**config.mk**
```make
export PLATFORM = ihp-sg13g2
export DESIGN_NAME = guess_round_ctrl_flat
export DESIGN_NICKNAME = d
export VERILOG_FILES = /design/src/rtl/guess_pkg.sv /design/src/rtl/guess_round_ctrl_if.sv /design/src/rtl/guess_round_ctrl_bcd3_compare.sv /design/src/rtl/guess_round_ctrl.sv /design/src/flat_wrapper.sv
export SDC_FILE = /design/constraint.sdc
export NUM_CORES = 1
export LEC_CHECK = 0
export CAP_MARGIN = 20
export CORE_MARGIN = 25
export CORE_UTILIZATION = 55
export CTS_BUF_LIST = sg13g2_buf_4 sg13g2_buf_8
export CTS_CLUSTER_SIZE = 7
export DETAILED_ROUTE_END_ITERATION = 7
export DONT_BUFFER_PORTS = 1
export GPL_ROUTABILITY_DRIVEN = 0
export HOLD_SLACK_MARGIN = 0.08
export PLACE_DENSITY = 0.75
export SYNTH_ARGS = -nofsm -noshare
export SYNTH_HDL_FRONTEND = slang
export SYNTH_HIERARCHICAL = 1
export SYNTH_SLANG_ARGS = --single-unit
```
**constraint.sdc**
```tcl
create_clock -name Clk -period 2.7 [get_ports Clk]
set_input_delay 0 -clock Clk [delete_from_list [all_inputs] [get_ports Clk]]
set_output_delay 0 -clock Clk [all_outputs]
set_load 0.02 [all_outputs]
```
**src/rtl/guess_pkg.sv**
```systemverilog
// Shared types and helpers for the number-guessing round controller.
`default_nettype none

package guess_pkg;

  typedef enum logic [2:0] {
    IDLE       = 3'd0,
    LOAD       = 3'd1,
    WAIT_GUESS = 3'd2,
    COMPARE    = 3'd3,
    RESOLVE    = 3'd4,
    DONE       = 3'd5
  } state_t;

  typedef enum logic [1:0] {
    LOW  = 2'd0,
    EQ   = 2'd1,
    HIGH = 2'd2
  } cmp_t;

  localparam logic [3:0] BCD_MAX = 4'd9;

  // Index 0 is digit_1 (least significant), index 2 is digit_3.
  typedef logic [2:0][3:0] bcd3_t;

  // Digits beyond the active difficulty are treated as zero.
  function automatic bcd3_t mask_digits(input bcd3_t g, input logic [1:0] md);
    bcd3_t m;
    m = g;
    if (md < 2'd3) m[2] = 4'd0;
    if (md < 2'd2) m[1] = 4'd0;
    return m;
  endfunction

endpackage

`default_nettype wire

```
**src/rtl/guess_round_ctrl_if.sv**
```systemverilog
// Handshake/data bundle between the round controller, the target lookup and the player side.
`default_nettype none

interface guess_round_ctrl_if;
  logic       Start;
  logic [1:0] Max_digit_sel;
  logic       Submit;
  logic [3:0] Guess_digit_1;
  logic [3:0] Guess_digit_2;
  logic [3:0] Guess_digit_3;
  logic [3:0] Target_digit_1;
  logic [3:0] Target_digit_2;
  logic [3:0] Target_digit_3;
  logic [1:0] Max_digit;
  logic [2:0] round;
  logic       Result_valid;
  logic       Too_high;
  logic       Too_low;
  logic       Correct;
  logic       Invalid_guess;
  logic [2:0] Attempts;
  logic [1:0] Rounds_won;
  logic       Game_over;

  modport slave (
    input  Start, Max_digit_sel, Submit,
    input  Guess_digit_1, Guess_digit_2, Guess_digit_3,
    input  Target_digit_1, Target_digit_2, Target_digit_3,
    output Max_digit, round, Result_valid, Too_high, Too_low, Correct,
    output Invalid_guess, Attempts, Rounds_won, Game_over
  );

  modport master (
    output Start, Max_digit_sel, Submit,
    output Guess_digit_1, Guess_digit_2, Guess_digit_3,
    output Target_digit_1, Target_digit_2, Target_digit_3,
    input  Max_digit, round, Result_valid, Too_high, Too_low, Correct,
    input  Invalid_guess, Attempts, Rounds_won, Game_over
  );
endinterface

`default_nettype wire

```
**src/rtl/guess_round_ctrl_bcd3_compare.sv**
```systemverilog
// bcd3_compare: masks a 3-digit BCD guess to the difficulty, flags non-BCD digits, compares to target.
`default_nettype none

module bcd3_compare
  import guess_pkg::*;
(
  input  bcd3_t      guess,
  input  bcd3_t      target,
  input  logic [1:0] max_digit,
  output cmp_t       cmp,
  output logic       bcd_invalid
);

  bcd3_t masked;

  always_comb begin
    masked      = mask_digits(guess, max_digit);
    bcd_invalid = 1'b0;
    for (int i = 0; i < 3; i++) begin
      if (masked[i] > BCD_MAX) bcd_invalid = 1'b1;
    end
    // With 4-bit digits, a packed compare is the same as digit3-first lexicographic order.
    if (masked > target)      cmp = HIGH;
    else if (masked < target) cmp = LOW;
    else                      cmp = EQ;
  end

endmodule

`default_nettype wire

```
**src/rtl/guess_round_ctrl.sv**
```systemverilog
// guess_round_ctrl: game sequencer stepping rounds, judging BCD guesses and tracking attempts/wins.
`default_nettype none

module guess_round_ctrl
  import guess_pkg::*;
#(
  parameter int NUM_ROUNDS   = 3,
  parameter int MAX_ATTEMPTS = 7
) (
  input  wire logic         Clk,
  input  wire logic         Reset_n,
  guess_round_ctrl_if.slave bus
);

  localparam logic [2:0] LAST_ROUND   = 3'(NUM_ROUNDS);
  localparam logic [2:0] LAST_ATTEMPT = 3'(MAX_ATTEMPTS);

  state_t     r_state, w_state_nxt;
  logic [1:0] r_max_digit, w_max_digit_nxt;
  logic [2:0] r_round, w_round_nxt;
  logic [2:0] r_attempts, w_attempts_nxt;
  logic [1:0] r_won, w_won_nxt;
  logic       r_result_valid, w_result_valid_nxt;
  logic       r_too_high, w_too_high_nxt;
  logic       r_too_low, w_too_low_nxt;
  logic       r_correct, w_correct_nxt;
  logic       r_invalid, w_invalid_nxt;
  logic       r_game_over, w_game_over_nxt;
  logic       r_advance, w_advance_nxt;
  bcd3_t      r_guess, w_guess_nxt;
  cmp_t       r_cmp, w_cmp_nxt;

  bcd3_t      w_live_guess;
  bcd3_t      w_target;
  bcd3_t      w_cmp_guess;
  cmp_t       w_cmp;
  logic       w_bcd_invalid;
  logic [2:0] w_att_inc;
  logic [1:0] w_won_inc;

  assign w_live_guess = {bus.Guess_digit_3, bus.Guess_digit_2, bus.Guess_digit_1};
  assign w_target     = {bus.Target_digit_3, bus.Target_digit_2, bus.Target_digit_1};
  // One comparator serves both the validity check and the latched compare.
  assign w_cmp_guess  = (r_state == COMPARE) ? r_guess : w_live_guess;
  assign w_att_inc    = (r_attempts == LAST_ATTEMPT) ? r_attempts : r_attempts + 3'd1;
  assign w_won_inc    = (r_won == 2'd3) ? 2'd3 : r_won + 2'd1;

  bcd3_compare u_cmp (
    .guess       (w_cmp_guess),
    .target      (w_target),
    .max_digit   (r_max_digit),
    .cmp         (w_cmp),
    .bcd_invalid (w_bcd_invalid)
  );

  always_comb begin
    w_state_nxt        = r_state;
    w_max_digit_nxt    = r_max_digit;
    w_round_nxt        = r_round;
    w_attempts_nxt     = r_attempts;
    w_won_nxt          = r_won;
    w_result_valid_nxt = 1'b0;
    w_too_high_nxt     = r_too_high;
    w_too_low_nxt      = r_too_low;
    w_correct_nxt      = r_correct;
    w_invalid_nxt      = 1'b0;
    w_game_over_nxt    = r_game_over;
    w_advance_nxt      = r_advance;
    w_guess_nxt        = r_guess;
    w_cmp_nxt          = r_cmp;

    if (bus.Start) begin
      w_max_digit_nxt = (bus.Max_digit_sel == 2'd0) ? 2'd1 : bus.Max_digit_sel;
      w_round_nxt     = 3'd1;
      w_attempts_nxt  = 3'd0;
      w_won_nxt       = 2'd0;
      w_too_high_nxt  = 1'b0;
      w_too_low_nxt   = 1'b0;
      w_correct_nxt   = 1'b0;
      w_game_over_nxt = 1'b0;
      w_advance_nxt   = 1'b0;
      w_state_nxt     = LOAD;
    end else begin
      case (r_state)
        IDLE: ;
        LOAD: begin
          // A finished round is advanced here so its final Attempts stays visible one cycle.
          if (r_advance) begin
            w_round_nxt    = r_round + 3'd1;
            w_attempts_nxt = 3'd0;
            w_advance_nxt  = 1'b0;
          end
          w_state_nxt = WAIT_GUESS;
        end
        WAIT_GUESS: begin
          if (bus.Submit) begin
            if (w_bcd_invalid) begin
              w_invalid_nxt = 1'b1;
            end else begin
              w_guess_nxt = mask_digits(w_live_guess, r_max_digit);
              w_state_nxt = COMPARE;
            end
          end
        end
        COMPARE: begin
          w_cmp_nxt   = w_cmp;
          w_state_nxt = RESOLVE;
        end
        RESOLVE: begin
          w_result_valid_nxt = 1'b1;
          w_too_high_nxt     = (r_cmp == HIGH);
          w_too_low_nxt      = (r_cmp == LOW);
          w_correct_nxt      = (r_cmp == EQ);
          w_attempts_nxt     = w_att_inc;
          if (r_cmp == EQ) w_won_nxt = w_won_inc;
          if ((r_cmp == EQ) || (w_att_inc == LAST_ATTEMPT)) begin
            if (r_round < LAST_ROUND) begin
              w_advance_nxt = 1'b1;
              w_state_nxt   = LOAD;
            end else begin
              w_game_over_nxt = 1'b1;
              w_state_nxt     = DONE;
            end
          end else begin
            w_state_nxt = WAIT_GUESS;
          end
        end
        DONE: ;
        default: w_state_nxt = IDLE;
      endcase
    end
  end

  always_ff @(posedge Clk or negedge Reset_n) begin
    if (!Reset_n) begin
      r_state        <= IDLE;
      r_max_digit    <= 2'd1;
      r_round        <= 3'd0;
      r_attempts     <= 3'd0;
      r_won          <= 2'd0;
      r_result_valid <= 1'b0;
      r_too_high     <= 1'b0;
      r_too_low      <= 1'b0;
      r_correct      <= 1'b0;
      r_invalid      <= 1'b0;
      r_game_over    <= 1'b0;
      r_advance      <= 1'b0;
      r_guess        <= '0;
      r_cmp          <= EQ;
    end else begin
      r_state        <= w_state_nxt;
      r_max_digit    <= w_max_digit_nxt;
      r_round        <= w_round_nxt;
      r_attempts     <= w_attempts_nxt;
      r_won          <= w_won_nxt;
      r_result_valid <= w_result_valid_nxt;
      r_too_high     <= w_too_high_nxt;
      r_too_low      <= w_too_low_nxt;
      r_correct      <= w_correct_nxt;
      r_invalid      <= w_invalid_nxt;
      r_game_over    <= w_game_over_nxt;
      r_advance      <= w_advance_nxt;
      r_guess        <= w_guess_nxt;
      r_cmp          <= w_cmp_nxt;
    end
  end

  assign bus.Max_digit     = r_max_digit;
  assign bus.round         = r_round;
  assign bus.Result_valid  = r_result_valid;
  assign bus.Too_high      = r_too_high;
  assign bus.Too_low       = r_too_low;
  assign bus.Correct       = r_correct;
  assign bus.Invalid_guess = r_invalid;
  assign bus.Attempts      = r_attempts;
  assign bus.Rounds_won    = r_won;
  assign bus.Game_over     = r_game_over;

endmodule

`default_nettype wire

```
**src/flat_wrapper.sv**
```systemverilog
// flat-port wrapper written by rule: the top's interface ports become plain ports
module guess_round_ctrl_flat import guess_pkg::*;
#(
  parameter int NUM_ROUNDS   = 3,
  parameter int MAX_ATTEMPTS = 7
)
  (Clk, Reset_n, bus_Start, bus_Max_digit_sel, bus_Submit, bus_Guess_digit_1, bus_Guess_digit_2, bus_Guess_digit_3, bus_Target_digit_1, bus_Target_digit_2, bus_Target_digit_3, bus_Max_digit, bus_round, bus_Result_valid, bus_Too_high, bus_Too_low, bus_Correct, bus_Invalid_guess, bus_Attempts, bus_Rounds_won, bus_Game_over);
  guess_round_ctrl_if bus_i ();
  input  wire logic Clk;
  input  wire logic Reset_n;
  input wire logic [$bits(bus_i.Start)-1:0] bus_Start;
  input wire logic [$bits(bus_i.Max_digit_sel)-1:0] bus_Max_digit_sel;
  input wire logic [$bits(bus_i.Submit)-1:0] bus_Submit;
  input wire logic [$bits(bus_i.Guess_digit_1)-1:0] bus_Guess_digit_1;
  input wire logic [$bits(bus_i.Guess_digit_2)-1:0] bus_Guess_digit_2;
  input wire logic [$bits(bus_i.Guess_digit_3)-1:0] bus_Guess_digit_3;
  input wire logic [$bits(bus_i.Target_digit_1)-1:0] bus_Target_digit_1;
  input wire logic [$bits(bus_i.Target_digit_2)-1:0] bus_Target_digit_2;
  input wire logic [$bits(bus_i.Target_digit_3)-1:0] bus_Target_digit_3;
  output wire logic [$bits(bus_i.Max_digit)-1:0] bus_Max_digit;
  output wire logic [$bits(bus_i.round)-1:0] bus_round;
  output wire logic [$bits(bus_i.Result_valid)-1:0] bus_Result_valid;
  output wire logic [$bits(bus_i.Too_high)-1:0] bus_Too_high;
  output wire logic [$bits(bus_i.Too_low)-1:0] bus_Too_low;
  output wire logic [$bits(bus_i.Correct)-1:0] bus_Correct;
  output wire logic [$bits(bus_i.Invalid_guess)-1:0] bus_Invalid_guess;
  output wire logic [$bits(bus_i.Attempts)-1:0] bus_Attempts;
  output wire logic [$bits(bus_i.Rounds_won)-1:0] bus_Rounds_won;
  output wire logic [$bits(bus_i.Game_over)-1:0] bus_Game_over;
  assign bus_i.Start = bus_Start;
  assign bus_i.Max_digit_sel = bus_Max_digit_sel;
  assign bus_i.Submit = bus_Submit;
  assign bus_i.Guess_digit_1 = bus_Guess_digit_1;
  assign bus_i.Guess_digit_2 = bus_Guess_digit_2;
  assign bus_i.Guess_digit_3 = bus_Guess_digit_3;
  assign bus_i.Target_digit_1 = bus_Target_digit_1;
  assign bus_i.Target_digit_2 = bus_Target_digit_2;
  assign bus_i.Target_digit_3 = bus_Target_digit_3;
  assign bus_Max_digit = bus_i.Max_digit;
  assign bus_round = bus_i.round;
  assign bus_Result_valid = bus_i.Result_valid;
  assign bus_Too_high = bus_i.Too_high;
  assign bus_Too_low = bus_i.Too_low;
  assign bus_Correct = bus_i.Correct;
  assign bus_Invalid_guess = bus_i.Invalid_guess;
  assign bus_Attempts = bus_i.Attempts;
  assign bus_Rounds_won = bus_i.Rounds_won;
  assign bus_Game_over = bus_i.Game_over;
  guess_round_ctrl #(.NUM_ROUNDS(NUM_ROUNDS), .MAX_ATTEMPTS(MAX_ATTEMPTS)) u_core (.Clk(Clk), .Reset_n(Reset_n), .bus(bus_i));
endmodule
```
==> results.md, run 1 <==
- Drt first pass iters: 4
- Number of synthesized register bits: 34
- Antenna violations before repair: 0
- Htree depth: 3
- I/O Buffers: 0
- Max_cap viols: 0
- Min-delay worst type: input pin to flip-flop
- Hold buffer count at CTS: 18
- Ports: 46
- Fin nets: 295
- Post-route ant nets: 0
- Root Driver: buf_4
- Post-Syn Area: 3630 um^2
- Place WS: 0.558 ns
- Total number of vias: 1708
- Reg clk slew, reported paths: 0.05 ns
- Post-CTS setup buffers: 0
- Final routed DRC violation total: 0
- Clock network fraction of design power: 0.203
- Switching share of total power: 0.197
- FF/Latch Area: 1670 um^2
- Final Max Tran Viols: 0
- Core footprint: 6400 um^2
- Setup crit end kind: flip-flop
- Peak Freq: 0.463 GHz
- Most common cell in the netlist: dfrbpq_1
- Total negative slack: 0 ns
- Overflow after GRT: 0
- Hold worst-path end: u_core/r_cmp[1]$_DFFE_PN0P_
- Number of vias per cell: 6.35
- Share of the synthesized area in the top cell type: 0.459
- Synthesis-to-finish area growth: 13.5%
- Post-synthesis cell count: 227
- Fin crit share: 0.801
- Synth Net Count: 257
- Period minus WS final: 2.16 ns
- Well Taps: 0
- Fillers: 334
- Placed Instances: 227
- Worst skew pair latency: 0.23 ns
- Worst hold start: bus_Target_digit_3[3]
- Share of cells above drive strength 1: 0.0706
- Int Pwr: 0.983 mW
- CTS buffer count: 9
- Layout Skew: 0.00929 ns
- First-pass GRT wire length: 10600 um
- P per Cell Area: 297 nW/um^2
- Worst-Margin Slew: 0.504 ns
- Clk buf depth: 2
- Flop pwr share: 0.653
- Sequential area share after synthesis: 0.459
- Cts repair resizes: 0
- Ranking of synthesized cells by area: dfrbpq_1, mux2_1, nand2_1, o21ai_1, a21oi_1
- Reg2reg start: u_core/r_state[0]$_DFFE_PN0P_
- Routed wl Metal3: 3060 um
- Initial DRC Count: 102
- Final Power: 1.22 mW
- Final Non-Filler Cells: 269
- R2R setup slack: 0.54 ns
- Hold_ws: 0.103 ns
- Hold Path Depth: 4
- Initial Util: 0.567
- Multi-input gate area: 1800 um^2
- Wl on Metal2: 3960 um
- Worst endpoint required time: 2.80 ns
- Post-DP HPWL: 5170 um
- Final WS setup: 0.538 ns
- Final Hold Viols: 0
- Total die area: 17200 um^2
- Max-Slew Margin vs Limit: 0.799
- Run status: completed
- Critical Path Fanout Max: 8
- Vias in the first global route: 1621
- WL Metal4: 130 um
- Wirelength per Cell: 26.6 um
- CTS tree: done
- Syn_area_per_cell: 16.0 um^2
- Worst Reg2Reg Path Length in Cells: 11
- Combinational share of power: 0.144
- Antenna cell count: 0
- Worst setup SP type: flip-flop
- R2r endpoint: u_core/r_guess[7]$_DFFE_PN0P_
- Rows: 21
- Max IR drop VDD: 2.14 mV
- WL final: 7150 um
- Die boundary width: 131 um
- Cell variety after synth: 32
- Max-fanout violation count: 0
- Final setup viols: 0
- Area leader, netlist: dfrbpq_1
- Worst Path Class, Setup: flip-flop to flip-flop
- Die Ht: 131 um
- Lkg Pwr: 164 nW
- CP arrival: 2.27 ns
- Post-synth top cells: dfrbpq_1, nand2_1, o21ai_1
- Top sig layer: Metal4
- Clock sinks: 34
- Top FF cell, synth: dfrbpq_1
- RSZ-0062 raised after global routing: false
- Yosys Warn Count: 5
- GRT Total Usage: 0.0557
- Pin count of the biggest net entering global routing: 35
- Psw: 0.241 mW
[layout make-up]
cell class,instances,share of cell area
Clock buffer,9,0.0317
Clock inverter,6,0.00793
Inverter,16,0.0211
Multi-Input combinational cell,171,0.437
Sequential cell,34,0.404
Timing Repair Buffer,33,0.0978
[cell families after synthesis]
kind of cell | count (synthesis) | share of synthesized area
simple gates | 100 | 0.249
compound gates | 48 | 0.136
flops | 34 | 0.459
buf+inv | 22 | 0.0450
mux | 18 | 0.0910
xor+xnor | 5 | 0.0200
[flip-flops by register name, indices dropped and copies added, names as in the netlist, 2 cells and up]
register               flops
u_core/bus.Attempts        3
u_core/bus.Max_digit       2
u_core/bus.Rounds_won      2
u_core/bus.round           3
u_core/r_cmp               2
u_core/r_guess            12
u_core/r_state             3
[through the flow]
stage	utilization	area, um^2
floorplan	-	3630
global placement	0.562	3600
detailed placement	0.562	3600
CTS	0.634	4060
global route	0.644	4120
finish	0.644	4120
[worst max-delay path, stage by stage, from the launching register on]
cell and delay, ns:
dfrbpq_1 0.23, nor2b_2 0.21, nand2_2 0.20, buf_1 0.19, mux2_1 0.17, nor2_1 0.10, o21ai_1 0.09, inv_1 0.06
nand4_1 0.43, buf_1 0.24, nand2_1 0.08, o21ai_1 0.05
[layer usage]
layer   GRT usage  vias to the layer above
Metal1          -                      901
Metal2      0.144                      773
Metal3     0.0859                       34
Metal4          0                        0
Metal5          0                        -
[worst max path at each step]
stage | startpoint | to | slack, ns | cells after the start
global placement | u_core/r_state[0]$_DFFE_PN0P_ | u_core/r_guess[8]$_DFFE_PN0P_ | 0.60 | 10
finish | u_core/r_state[0]$_DFFE_PN0P_ | u_core/r_guess[7]$_DFFE_PN0P_ | 0.54 | 11
CTS | u_core/r_state[0]$_DFFE_PN0P_ | u_core/r_guess[8]$_DFFE_PN0P_ | 0.53 | 10
floorplan | u_core/r_state[0]$_DFFE_PN0P_ | u_core/r_cmp[1]$_DFFE_PN0P_ | 1.00 | 11
global route | u_core/r_state[0]$_DFFE_PN0P_ | u_core/r_guess[10]$_DFFE_PN0P_ | 0.31 | 10
detailed placement | u_core/r_state[0]$_DFFE_PN0P_ | u_core/r_guess[8]$_DFFE_PN0P_ | 0.56 | 10
[power by group through the flow]
stage / combinational [mW] / sequential, mW / clock, mW
final: 0.177 / 0.799 / 0.249
after global routing: 0.194 / 0.805 / 0.275
after CTS: 0.172 / 0.800 / 0.255
after detailed placement: 0.148 / 0.807 / 0
after global placement: 0.144 / 0.807 / 0
after floorplan: 0.130 / 0.798 / 0
[cell usage in the layout (no fill, tap or decap), drive strengths merged, types with 5 or more instances in the layout]
cell type,instances
a21oi,15
mux2,18
a221oi,8
nand2,33
dlygate4sd3,18
nand4,5
nand2b,8
inv,22
buf,24
nor2,11
nand3,7
dfrbpq,34
o21ai,20
nor2b,16
nand3b,7
Note: power is estimated with default switching activity, not from simulation.
==> run 2, diff against run 1 <==
ABC_AREA = 1   (was default)
clock period = 2 ns   (was 2.7 ns; I/O delays follow)
==> run 2 against run 1 <==
Compared with the run above:
- sequential power is 48% higher
- synthesized cell count is 28% higher
- total power is 52% higher
- global-route usage is 0.21 points higher
- largest cell class unchanged
==> results.md, run 2 <==
- Metal3 usage: 0.0961 (+0.0102)
- Share of cells above drive strength 1: 0.119 (+0.0488)
- Max-Slew Margin vs Limit: 0.913 (+0.114)
- CTS tree: done
- First-pass GRT wire length: 11500 um (+8.6%)
- Fin crit share: 0.859 (+0.0580)
- Root Driver: buf_4
- Synth Net Count: 320 (+25%)
- Period minus WS final: 1.72 ns (-0.444 ns)
- Final Power: 1.87 mW (+52%)
- Final Non-Filler Cells: 335 (+25%)
- Most common cell after layout, fill and taps aside: nand2_1
- Die Ht: 134 um (+1.9%)
- P per Cell Area: 432 nW/um^2 (+45%)
- Clock network fraction of design power: 0.182 (-0.021)
- Ranking of synthesized cells by area: dfrbpq_1, nand2_1, o21ai_1, inv_1, nand3_1
- Number of vias per cell: 5.59 (-12%)
- Grt Metal4 use: 0 (unchanged)
- Pin count of the biggest net entering global routing: 35 (unchanged)
- Setup crit end kind: flip-flop
- Lkg Pwr: 163 nW (-0.65%)
- Worst skew pair latency: 0.22 ns (about the same)
- Final setup viols: 0 (unchanged)
- Critical Path Fanout Max: 8 (unchanged)
- Worst-Margin Slew: 0.219 ns (-0.285 ns)
- Switching share of total power: 0.230 (+0.0334)
- Worst Path Class, Setup: flip-flop to flip-flop
- Post-Syn Area: 3860 um^2 (+6.2%)
- FF/Latch Area: 1670 um^2 (unchanged)
- Total die area: 17900 um^2 (+3.8%)
- Drt first pass iters: 4 (unchanged)
- Area leader, netlist: dfrbpq_1
- Total number of vias: 1871 (+9.5%)
- Synthesis-to-finish area growth: 12.0%
- Reg clk slew, reported paths: 0.04 ns (about the same)
- Max_cap viols: 0 (unchanged)
- Int Pwr: 1.44 mW (+46%)
- Number of synthesized register bits: 34 (unchanged)
- Worst setup SP type: flip-flop
- I/O Buffers: 0 (unchanged)
- Most common cell in the netlist: nand2_1
- Top FF cell, synth: dfrbpq_1
- Run status: completed
- Max-fanout violation count: 0 (unchanged)
- Well Taps: 0 (unchanged)
- Syn_area_per_cell: 13.3 um^2 (-17%)
- Layout Skew: 0.00360 ns (-0.00569 ns)
- GRT Total Usage: 0.0578 (+0.00208)
- Final Max Tran Viols: 0 (unchanged)
- Psw: 0.430 mW (+78%)
- CTS buffer count: 9 (unchanged)
- Initial DRC Count: 109 (+6.9%)
- Htree depth: 3 (unchanged)
- Min-delay worst type: input pin to flip-flop
- Final routed DRC violation total: 0 (unchanged)
- Vias in the first global route: 1906 (+18%)
- Fin nets: 361 (+22%)
- Biggest register: u_core/r_guess
- Fillers: 344 (+3.0%)
- Yosys Warn Count: 5 (unchanged)
- Place WS: 0.123 ns (-0.435 ns)
- Core footprint: 6590 um^2 (+3.0%)
- Slowest cell on the critical path: dfrbpq_1
- Cts repair resizes: 0 (unchanged)
- Antenna cell count: 0 (unchanged)
- Peak Freq: 0.582 GHz (+26%)
- Post-route ant nets: 0 (unchanged)
- Initial Util: 0.585 (+0.0177)
- Ports: 46 (unchanged)
- Worst endpoint required time: 2.09 ns (-0.71 ns)
- Post-synthesis cell count: 290 (+28%)
- Cell variety after synth: 24 (-25%)
- Crit path cell chain: inv_1 > nor3_2 > buf_2 > mux2_1 > o21ai_1 > nand3_1 > nor2b_1 > nor2b_2 > buf_2 > inv_4 > o21ai_1
- Largest register FFs: 12 (unchanged)
- Placed Instances: 293 (+29%)
- Highest-count cells in the layout ignoring fill and taps: nand2_1, inv_1, o21ai_1, dfrbpq_1, nand3_1
- WL final: 7340 um (+2.7%)
- Grt peak-use layer: Metal2
- Overflow after GRT: 0 (unchanged)
- CP arrival: 1.81 ns (-0.46 ns)
- Post-DP HPWL: 5540 um (+7.1%)
- Clk buf depth: 2 (unchanged)
- Post-synth top cells: nand2_1, inv_1, o21ai_1
- RSZ-0062 raised after global routing: false
- Total negative slack: 0 ns (unchanged)
- Sequential area share after synthesis: 0.432 (-0.0268)
- Final WS setup: 0.282 ns (-0.256 ns)
- Final Hold Viols: 0 (unchanged)
- Wirelength per Cell: 21.9 um (-18%)
- Antenna violations before repair: 0 (unchanged)
- Die boundary width: 134 um (+1.9%)
- Rows: 21 (unchanged)
- Combinational share of power: 0.183 (+0.039)
- Flop pwr share: 0.635 (-0.018)
- Hold_ws: 0.130 ns (+0.0266 ns)
- Share of the synthesized area in the top cell type: 0.432 (-0.0268)
- Clock sinks: 34 (unchanged)
- Multi-input gate area: 1790 um^2 (-0.81%)
- Max IR drop VDD: 4.34 mV (+100%)
- Metal2 Use GR: 0.140 (-0.00371)
- Worst path max stage delay: 0.25 ns (-0.18 ns)
run 2: changes by cell type in the layout (fill, tap and decap cells not counted), moves of 6 or more:
cell | before | now
a221oi_1 | 8 | 0
inv_1 | 22 | 52
mux2_1 | 16 | 4
nand2_1 | 32 | 66
nand2_2 | 1 | 7
nand3_1 | 7 | 23
nand3b_1 | 7 | 1
nor2_1 | 9 | 19
nor2_2 | 2 | 10
nor2b_1 | 14 | 1
o21ai_1 | 20 | 35
run 2: logic make-up (layout without fill, tap and decap cells):
logic type,count (synthesis),count (layout),synth area share
AOI/OAI and AO/OA,54,54,0.130
DFF,34,34,0.432
and+or+nand+nor,144,144,0.315
muxes,4,4,0.0188
buffers and inverters,54,99,0.104
run 2: what timing repair did:
item / in CTS / in global routing
hold buffers: 17 / 0
hold endpoints to repair: 64 / 0
setup endpoints to repair: 0 / 13
setup buffers: 0 / 4
run 2: through the flow:
step                utilization  instance area [um^2]
floorplan                     -                  3860
finish                    0.655                  4320
global route              0.655                  4320
global placement          0.576                  3800
detailed placement        0.576                  3800
CTS                       0.643                  4240
run 2: layer usage:
layer   wire length [um]  share of wire
Metal5                 0              0
Metal4               130          0.018
Metal2              3880           0.53
Metal3              3330           0.45
run 2: final cells by class:
| type | instances | area share |
|---|---|---|
| Inverter | 48 | 0.0622 |
| Multi-Input combinational cell | 202 | 0.414 |
| Clock inverter | 6 | 0.00757 |
| Clock buffer | 9 | 0.0303 |
| Sequential cell | 34 | 0.386 |
| Timing Repair Buffer | 36 | 0.100 |
run 2: path summary, 6_finish.rpt:
path | depth (start not counted) | slack (ns) | startpoint | end
max reg2reg | 11 | 0.28 | u_core/r_state[0]$_DFFE_PN0P_ | u_core/r_guess[6]$_DFFE_PN0P_
max | 11 | 0.28 | u_core/r_state[0]$_DFFE_PN0P_ | u_core/r_guess[6]$_DFFE_PN0P_
min | 6 | 0.13 | bus_Target_digit_3[0] | u_core/r_cmp[0]$_DFFE_PN1P_
min reg2reg | 2 | 0.30 | u_core/r_guess[5]$_DFFE_PN0P_ | u_core/r_guess[5]$_DFFE_PN0P_
max in group asynchronous | 4 | 1.03 | Reset_n | u_core/r_guess[1]$_DFFE_PN0P_
min in group asynchronous | 2 | 0.43 | Reset_n | u_core/r_cmp[0]$_DFFE_PN1P_
run 2: worst max-delay path: cells and delay by family (launching register included):
kind / cells / cell delay [ns]
mux: 1 / 0.20
flops: 1 / 0.25
simple gates: 4 / 0.50
compound gates: 2 / 0.23
buf+inv: 4 / 0.42
run 2: power groups by stage:
stage / clock [mW] / sequential, mW / combinational (mW)
detailed placement: 0 / 1.19 / 0.300
CTS: 0.347 / 1.19 / 0.332
floorplan: 0 / 1.18 / 0.253
finish: 0.339 / 1.18 / 0.342
global route: 0.377 / 1.20 / 0.389
global placement: 0 / 1.19 / 0.291
